==> src/rtl/fetch_unit.sv <==
// Instruction fetch front end: owns the PC, issues 1-cycle-latency i_cache reads and buffers
// returned instructions in a 2-entry skid FIFO feeding decode through a valid/ready handshake.
module fetch_unit #(
  parameter logic [15:0] RESET_PC   = 16'h0000,
  parameter int unsigned FIFO_DEPTH = 2
) (
  input  logic        clk,
  input  logic        rst,
  output logic [15:0] ic_rd_dest,
  output logic        ic_rd_en,
  output logic        ic_nop,
  input  logic [15:0] ic_rd_out,
  input  logic [15:0] ic_pc_out,
  input  logic        br_taken,
  input  logic [15:0] br_target,
  output logic        dec_valid,
  input  logic        dec_ready,
  output logic [15:0] dec_instr,
  output logic [15:0] dec_pc
);

  logic [15:0] r_pc;
  logic        r_inflight;
  logic [1:0]  r_count;
  logic        r_head;
  logic [15:0] r_instr [2];
  logic [15:0] r_ipc   [2];

  logic        w_valid;
  logic        w_pop;
  logic        w_push;
  logic        w_tail;
  logic [2:0]  w_credit;

  assign w_valid  = !rst && (r_count != 2'd0);
  assign w_pop    = w_valid && dec_ready;
  // Slots already committed after this edge: buffered + in flight - leaving now.
  assign w_credit = {1'b0, r_count} + {2'b00, r_inflight} - {2'b00, w_pop};
  assign w_push   = r_inflight && !br_taken && !rst;
  assign w_tail   = r_head ^ r_count[0];

  assign ic_rd_dest = r_pc;
  assign ic_nop     = rst | br_taken;
  assign ic_rd_en   = !rst && !br_taken && (w_credit < 3'(FIFO_DEPTH));

  assign dec_valid = w_valid;
  assign dec_instr = w_valid ? r_instr[r_head] : 16'h0000;
  assign dec_pc    = w_valid ? r_ipc[r_head] : 16'h0000;

  always_ff @(posedge clk) begin
    if (rst) begin
      r_pc       <= RESET_PC;
      r_inflight <= 1'b0;
      r_count    <= 2'd0;
      r_head     <= 1'b0;
    end else if (br_taken) begin
      r_pc       <= br_target;
      r_inflight <= 1'b0;
      r_count    <= 2'd0;
      r_head     <= 1'b0;
    end else begin
      if (ic_rd_en) begin
        r_pc <= r_pc + 16'd1;
      end
      r_inflight <= ic_rd_en;
      if (w_pop) begin
        r_head <= ~r_head;
      end
      r_count <= r_count + {1'b0, w_push} - {1'b0, w_pop};
    end
  end

  // Storage needs no reset: occupancy alone decides what is visible.
  always_ff @(posedge clk) begin
    if (w_push) begin
      r_instr[w_tail] <= ic_rd_out;
      r_ipc[w_tail]   <= ic_pc_out;
    end
  end

  always_ff @(posedge clk) begin
    if (!rst) begin
      assert (!(w_push && (r_count == 2'(FIFO_DEPTH))));
    end
  end

endmodule
==> config.mk <==
export PLATFORM = ihp-sg13g2
export DESIGN_NAME = fetch_unit
export DESIGN_NICKNAME = d
export VERILOG_FILES = /design/src/rtl/fetch_unit.sv
export SDC_FILE = /design/constraint.sdc
export NUM_CORES = 1
export LEC_CHECK = 0
export BUFFER_PORTS_ARGS = -buffer_cell sg13g2_buf_2
export CAP_MARGIN = 0
export CORE_MARGIN = 30
export CORE_UTILIZATION = 55
export CTS_CLUSTER_DIAMETER = 30
export DETAILED_ROUTE_END_ITERATION = 8
export HOLD_SLACK_MARGIN = 0.02
export PLACE_DENSITY = 0.79
export SLEW_MARGIN = 20
export SYNTH_ARGS = -nofsm -noshare
export SYNTH_HDL_FRONTEND = slang
export SYNTH_SLANG_ARGS = --single-unit
==> constraint.sdc <==
create_clock -name clk -period 1.64 [get_ports clk]
set_clock_uncertainty 0.15 [all_clocks]
set_input_delay 0.082 -clock clk [delete_from_list [all_inputs] [get_ports clk]]
set_output_delay 0.082 -clock clk [all_outputs]
set_load 0.02 [all_outputs]
==> results of run 1 <==
## worst max-delay path, cell delays in order (launching register included)
cell,delay (ns)
dfrbpq_1,0.23
nand2b_2,0.06
a21oi_2,0.08
buf_1,0.15
nor4_2,0.17
xnor2_1,0.12
a21oi_1,0.09
dlygate4sd3_1,0.39
## final timing paths
path	from	end	slack, ns	cells past startpoint
setup reg to reg	r_inflight$_SDFF_PP0_	ic_rd_dest[11]$_SDFFE_PP0P_	0.09	7
hold reg to reg	r_ipc[0][6]$_DFFE_PP_	r_ipc[0][6]$_DFFE_PP_	0.17	1
setup / recovery	r_inflight$_SDFF_PP0_	ic_rd_dest[11]$_SDFFE_PP0P_	0.09	7
hold / removal	br_target[6]	ic_rd_dest[6]$_SDFFE_PP0P_	0.16	4
## cells in the final DEF (no fill, tap or decap), types with 7 or more instances in the layout
cell type,Yosys,routed
buf_2,0,107
tiehi,1,85
dfrbpq_1,85,83
mux2_1,67,67
dlygate4sd3_1,0,54
nor2_1,47,47
a21oi_1,45,45
buf_1,18,36
nor2b_1,35,35
inv_1,12,22
buf_8,1,17
o21ai_1,15,15
xnor2_1,13,13
nor3_1,9,9
nor4_2,7,7
## power by group
part	internal, W	switching [W]
sequential	0.00319	0.000109
clock	0.000755	0.000540
combinational	0.000375	0.000249
## flip-flops by register name, indices dropped and copies added, names as in the netlist, named ones only
register,count
r_instr,32
r_count,2
r_head,1
r_inflight,1
ic_rd_dest,16
r_ipc,32
## cell families (layout without fill, tap and decap cells)
logic type                Yosys count  in the layout  share of synthesized area
buffers and inverters              38            240                     0.0420
xor gates and xnor gates           14             14                     0.0265
and+or+nand+nor                   122            122                      0.147
muxes                              67             67                      0.159
DFF                                85             85                      0.544
AOI/OAI and AO/OA                  65             65                     0.0804
other                               1             85                   0.000948
## synth_stat cells
cell type,instances
dfrbpq_1,85
mux2_1,67
nor2_1,47
a21oi_1,45
nor2b_1,35
buf_1,18
o21ai_1,15
xnor2_1,13
inv_1,12
nor3_1,9
buf_4,7
nand2_1,7
nor4_2,7
nand3_1,4
a221oi_1,3
nand4_1,3
and2_1,2
and4_1,2
a21o_1,1
a21oi_2,1
and3_1,1
buf_8,1
nand2b_1,1
nand2b_2,1
nand3b_1,1
nor2_2,1
or2_1,1
tiehi,1
xor2_1,1
## final cells by class
| class | instances | area, um2 | share of cell area |
|---|---|---|---|
| multi-input cells | 268 | 3170 | 0.298 |
| tie cells | 85 | 617 | 0.0580 |
| flip-flops and latches | 85 | 4170 | 0.392 |
| clock inverters | 11 | 59.9 | 0.00563 |
| clock buffers | 17 | 392 | 0.0368 |
| inverters | 12 | 70.8 | 0.00665 |
| repair buffers | 200 | 2170 | 0.204 |
## through the flow
step	total power (W)	cell area [um2]	worst slack, ns	std cells	util
finish	0.00522	10600	0.0887	678	0.772
global route	0.00541	10600	0.0123	678	0.772
CTS	0.00524	10600	0.0187	671	0.767
detailed placement	0.00386	9200	0.139	586	0.667
global placement	0.00383	9200	0.165	586	0.667
floorplan	0.00367	8260	0.355	476	-
## metal layers
layer,track usage,part of all wire,vias up
Metal1,-,-,1889
Metal2,0.194,0.59,1550
Metal3,0.104,0.40,39
Metal4,0.00128,0.016,0
Metal5,0,0,-
## timing repair
| item | CTS | global route |
|---|---|---|
| hold buffers | 54 | 0 |
| endpoints found under the setup margin | 20 | 38 |
| setup buffers | 3 | 7 |
| resized for setup | 0 | 6 |
| pin swaps | 1 | 3 |
| hold endpoints to repair | 85 | 0 |
==> results.ini, run 1 <==
[outcome]
status=finished with violations
violations=max-fanout violations

[routing]
firstDrtPassIters=4
via_per_inst=5.13
wl_um=16800
wl_metal4_um=272
routed-wl-metal3_um=6680
ant_nets=0
drt_iter0_drc=167
metal2_length_um=9850
drc=0
vias=3478
wl_per_cell_um=24.8

[global_route]
gr-usage-all-layers=0.0721
grt_pass1_wl_um=25500
grt_overflow=0
grt_pass1_vias=3668
antenna_found_initial=0
grt_max_degree=17

[sta]
fin_crit_sh=0.946
hold_slack_ns=0.159
drv_fanout=1
grt_setup_unrepaired=false
hold_viol=0
layout_min_cycle_time_ns=1.55
setup_violations=0
tightest_slew_ns=0.364
setup_tns_ns=0
drv_slew=0
fmax_mhz=645
relSlewSlack=0.855

[layout]
area_delta_synth_final_pct=39.0
layout.nets=721
fillCellCount=572
insertedDiodeCount=0
drive_gt1_frac=0.208

[synth]
synth_top_cell_area_share=0.544
yosysWarnings=1
synth.distinct_cells=29
synth_seq_cells=85
synthTopCellsByArea=dfrbpq_1, mux2_1, a21oi_1
syn_area_um2=7650
seq_area_frac_synth=0.544
yosys.area.top_type=dfrbpq_1
syn_inst=392
synth.avg_cell_area_um2=19.5

[setup_path]
worstSetupEndpointType=flop
crit_fanout=7
arrival_ns=1.61
crit_path_start_kind=flop
required_ns=1.70
critical_path_class=reg2reg

[die]
io_pins=103
die_area_um2=31700
core_area_um2=13800
initial_utilization=0.555
die_y_um=178
chipWidth_um=178
rows=31
nWellTaps=0

[hold_path]
hold_class=in2reg

[clock_network]
htreeDepth=4
cts_tree=built
cts_sinks=85
insertion_delay_ns=0.33
clock_path_buffers=2
clk_pin_slew_ns=0.03
cts-buffers-inserted=17
cts_root_buf=buf_4

[place]
io_buffers=102
gp_congestion=0.535
dp_hpwl_um=12400

[pwr]
leakage_nw=278
worst_ir_drop_vdd_mv=4.95
pwr_density_cell_nw_per_um2=491

[job]
max_cap_viol_count=0

No activity file was read; power rests on OpenSTA's default activity.
==> run 2: changes to the inputs <==
CORE_UTILIZATION = 59   (was 55)
PLACE_DENSITY = 0.85   (was 0.79)
clock period = 1.8 ns   (was 1.64 ns; I/O delays follow)
==> results.ini, run 2 (same netlist as run 1, synthesis figures left out) <==
[setup_path]
critical_path_depth=10
r2r_slack_ns=0.09
crit_fanout=8
cp-startpoint=dec_ready
worstSetupEndpointType=flop
critical_path_class=in2reg
crit_end=ic_rd_dest[5]$_SDFFE_PP0P_
rr_endpoint=ic_rd_dest[5]$_SDFFE_PP0P_
r2r_start=r_inflight$_SDFF_PP0_
critPathTopFamily=buffers and inverters
cp_slowest_stage_delay_ns=0.40
crit_path_start_kind=input port
required_ns=1.86
crit_path_cell_trace=dlygate4sd3_1, buf_2, nand2b_2, a21oi_2, buf_4, buf_1, nor2_2, a21oi_1, a221oi_1, dlygate4sd3_1
arrival_ns=1.80
cp_num_buf_inv=5
slowest_stage=dlygate4sd3_1
cpMostUsedCell=dlygate4sd3_1
r2r_cells=8

[pwr]
pwr_density_cell_nw_per_um2=447
worst_ir_drop_vdd_mv=4.67
leakage_nw=227

[sta]
layout_min_cycle_time_ns=1.74
drv_fanout=1
tightest_slew_ns=0.383
fmax_mhz=576
fin_crit_sh=0.964
hold_slack_ns=0.167
drv_slew=0
setup_violations=0
hold_viol=0
grt_setup_unrepaired=false
relSlewSlack=0.847
setup_tns_ns=0

[clock_network]
clock_path_buffers=2
cts_root_buf=buf_4
htreeDepth=4
cts_tree=built
cts_sinks=85
cts-buffers-inserted=17
insertion_delay_ns=0.33
clk_pin_slew_ns=0.03

[layout]
multiInputGateArea_um2=3170
insertedDiodeCount=0
layout_common_cells=buf_2, tiehi, dfrbpq_1
drive_gt1_frac=0.204
layout.nets=718
final-seq-area_um2=4170
layout_commonest_cell=buf_2
area_delta_synth_final_pct=39.1
fillCellCount=456

[routing]
wl_metal4_um=399
metal2_length_um=9700
wl_per_cell_um=25.4
routed-wl-metal3_um=7060
firstDrtPassIters=4
vias=3589
via_per_inst=5.32
drc=0
ant_nets=0
drt_iter0_drc=221
wl_um=17200

[place]
io_buffers=102
dp_hpwl_um=12500
gp_congestion=0.551

[global_route]
grt_max_degree=17
gr-usage-all-layers=0.0750
grt_pass1_wl_um=25800
grt_overflow=0
antenna_found_initial=0
grt_pass1_vias=3696

[die]
rows=30
initial_utilization=0.596
die_y_um=174
nWellTaps=0
die_area_um2=30200
chipWidth_um=174
core_area_um2=12800
io_pins=103

[outcome]
status=finished with violations
violations=max-fanout violations

[hold_path]
hold_class=reg2reg

[job]
max_cap_viol_count=0

[run 2: changes by cell type in the layout (fill, tap and decap cells not counted), sizes merged]
cell         before  now
dlygate4sd3      54   58
buf             163  156
[run 2: how the worst min path moves through the flow]
stage,from,to,slack (ns),cells after the start
after floorplan,rst,ic_rd_dest[5]$_SDFFE_PP0P_,-0.004,1
after global placement,br_target[12],ic_rd_dest[12]$_SDFFE_PP0P_,0.12,3
after CTS,ic_rd_out[10],r_instr[1][10]$_DFFE_PP_,0.16,3
after detailed placement,br_target[12],ic_rd_dest[12]$_SDFFE_PP0P_,0.12,3
after global routing,ic_pc_out[4],r_ipc[1][4]$_DFFE_PP_,0.15,3
final,r_ipc[0][4]$_DFFE_PP_,r_ipc[0][4]$_DFFE_PP_,0.17,1
[run 2: timing repair]
item / 4_1_cts / 5_1_grt
setup buffers: 0 / 3
endpoints found under the setup margin: 0 / 11
resized for setup: 0 / 6
endpoints found under the hold margin: 85 / 1
hold buffers: 58 / 1
[run 2: final cells by class]
type / instances / share of cell area
Sequential cell: 85 / 0.392
Clock buffer: 17 / 0.0368
Inverter: 12 / 0.00614
Multi-Input combinational cell: 268 / 0.297
Tie cell: 85 / 0.0580
Timing Repair Buffer: 197 / 0.205
Clock inverter: 11 / 0.00562
[run 2: metal layers]
metal   track usage  up-vias  part of all wire
Metal2        0.200     1628              0.57
Metal4      0.00131        0             0.023
Metal3        0.109       80              0.41
Metal5            0        -                 0
Metal1            -     1881                 -
[run 2: metrics by stage]
stage                     cells  worst slack [ns]  power (W)  utilization  cell area (um2)
after global placement      586             0.416    0.00348        0.715             9190
after global routing        675           0.00769    0.00493        0.829            10600
after floorplan             476             0.515    0.00335            -             8260
after detailed placement    586             0.397    0.00351        0.715             9190
after CTS                   672            0.0251    0.00477        0.824            10600
final                       675            0.0647    0.00476        0.829            10600
[run 2: power breakdown]
part | switching [W] | total (W) | internal (W)
clock | 0.000488 | 0.00118 | 0.000687
sequential | 0.000100 | 0.00301 | 0.00291
combinational | 0.000232 | 0.000579 | 0.000347
total | 0.000820 | 0.00476 | 0.00394
==> run 3: changes to the inputs <==
CORE_UTILIZATION = 55   (was 59)
HOLD_SLACK_MARGIN = unset   (was 0.02)
PLACE_DENSITY = 0.79   (was 0.85)
==> results.ini, run 3 (same netlist as run 1, synthesis figures left out) <==
[outcome]
status=finished with violations
violations=max-fanout violations

[sta]
drv_slew=0
relSlewSlack=0.867
drv_fanout=1
hold_viol=0
setup_violations=0
fin_crit_sh=0.956
layout_min_cycle_time_ns=1.72
fmax_mhz=581
setup_slack_ns=0.0795
hold_slack_ns=0.165
setup_tns_ns=0
tightest_slew_ns=0.335
grt_setup_unrepaired=false

[hold_path]
hold_end=r_ipc[0][6]$_DFFE_PP_
holdPathStages=1
min-delay-start=r_ipc[0][6]$_DFFE_PP_
hold_class=reg2reg

[clock_network]
cts_root_buf=buf_4
insertion_delay_ns=0.33
cts-buffers-inserted=17
cts_tree=built
clock_path_buffers=2
htreeDepth=4
clk_pin_slew_ns=0.04
cts_sinks=85

[setup_path]
required_ns=1.87
crit_fanout=8
rr_endpoint=ic_rd_dest[13]$_SDFFE_PP0P_
critical_path_class=in2reg
worstSetupEndpointType=flop
arrival_ns=1.79
r2r_slack_ns=0.10
crit_path_start_kind=input port
r2r_start=ic_rd_dest[0]$_SDFFE_PP0P_
r2r_cells=7

[routing]
drc=0
ant_nets=0
via_per_inst=5.11
routed-wl-metal3_um=6840
wl_per_cell_um=24.7
wl_um=16700
wl_metal4_um=198
vias=3454
firstDrtPassIters=4
drt_iter0_drc=127
metal2_length_um=9650

[layout]
area_delta_synth_final_pct=39.1
final-seq-area_um2=4170
layout_common_cells=buf_2, tiehi, dfrbpq_1
layout.nets=719
insertedDiodeCount=0
drive_gt1_frac=0.203
fillCellCount=542
utilization=0.772
layout_commonest_cell=buf_2
fin_cells=676
multiInputGateArea_um2=3170

[place]
dp_hpwl_um=12400
place_worst_setup_slack_ns=0.393
io_buffers=102
dp_cells=587
gp_congestion=0.539

[global_route]
grt_pass1_vias=3635
antenna_found_initial=0
grt_max_degree=17
gr-usage-all-layers=0.0717
grt_overflow=0
grt_pass1_wl_um=25300

[die]
die_area_um2=31700
rows=31
die_y_um=178
nWellTaps=0
chipWidth_um=178
io_pins=103
core_area_um2=13800
initial_utilization=0.555

[pwr]
leakage_nw=282
p_switching_w=0.000825
p_clk_frac=0.248
power_frac_comb=0.120
p_int_w=0.00394
seqPwrFrac=0.632
worst_ir_drop_vdd_mv=5.99
swShare=0.173
pwr_density_cell_nw_per_um2=448

[job]
max_cap_viol_count=0

## run 3: changes by cell type in the layout (fill, tap and decap cells not counted)
cell | previous run | this run
buf_8 | 17 | 16
buf_1 | 31 | 32
dlygate4sd3_1 | 58 | 59
## run 3: worst max-delay path: stages
cell and delay, ns:
dlygate4sd3_1 0.36, buf_2 0.12, inv_1 0.14, buf_2 0.17, o21ai_1 0.08, dlygate4sd3_1 0.40
a21oi_1 0.06, dlygate4sd3_1 0.37
## run 3: how the worst max path moves through the flow
stage,from,to,cells past startpoint
global route,ic_rd_dest[0]$_SDFFE_PP0P_,ic_rd_dest[13]$_SDFFE_PP0P_,7
finish,rst,ic_rd_dest[11]$_SDFFE_PP0P_,8
global placement,ic_rd_dest[0]$_SDFFE_PP0P_,ic_rd_dest[13]$_SDFFE_PP0P_,6
CTS,ic_rd_dest[0]$_SDFFE_PP0P_,ic_rd_dest[13]$_SDFFE_PP0P_,7
detailed placement,ic_rd_dest[0]$_SDFFE_PP0P_,ic_rd_dest[13]$_SDFFE_PP0P_,6
floorplan,ic_rd_dest[0]$_SDFFE_PP0P_,ic_rd_dest[12]$_SDFFE_PP0P_,6
## run 3: per-layer routing
metal | vias up | track usage | part of all wire
Metal1 | 1894 | - | -
Metal2 | 1518 | 0.193 | 0.58
Metal3 | 42 | 0.104 | 0.41
Metal4 | 0 | 0 | 0.012
Metal5 | - | 0 | 0
## run 3: what timing repair did
action	CTS	global route
setup endpoints to repair	0	23
hold endpoints to repair	85	0
setup buffers	0	2
gates resized for setup	0	8
hold buffers	59	0
## run 3: power by group through the flow
stage	Combinational [W]	Sequential, W	Clock (W)
2_1_floorplan	0.000335	0.00301	0
3_3_place_gp	0.000457	0.00302	0
6_report	0.000573	0.00301	0.00118
5_1_grt	0.000628	0.00303	0.00127
3_5_place_dp	0.000475	0.00304	0
4_1_cts	0.000562	0.00301	0.00121
## run 3: area by class of cell
| type | instances | area share |
|---|---|---|
| clock buffers | 17 | 0.0368 |
| inverters | 12 | 0.00614 |
| repair buffers | 198 | 0.205 |
| flip-flops and latches | 85 | 0.392 |
| tie cells | 85 | 0.0580 |
| multi-input cells | 268 | 0.297 |
| clock inverters | 11 | 0.00562 |
## run 3: stage by stage
step	instance area [um2]	power [W]
2_1_floorplan	8260	0.00335
3_3_place_gp	9190	0.00348
3_5_place_dp	9190	0.00351
4_1_cts	10600	0.00478
5_1_grt	10600	0.00494
6_report	10600	0.00477
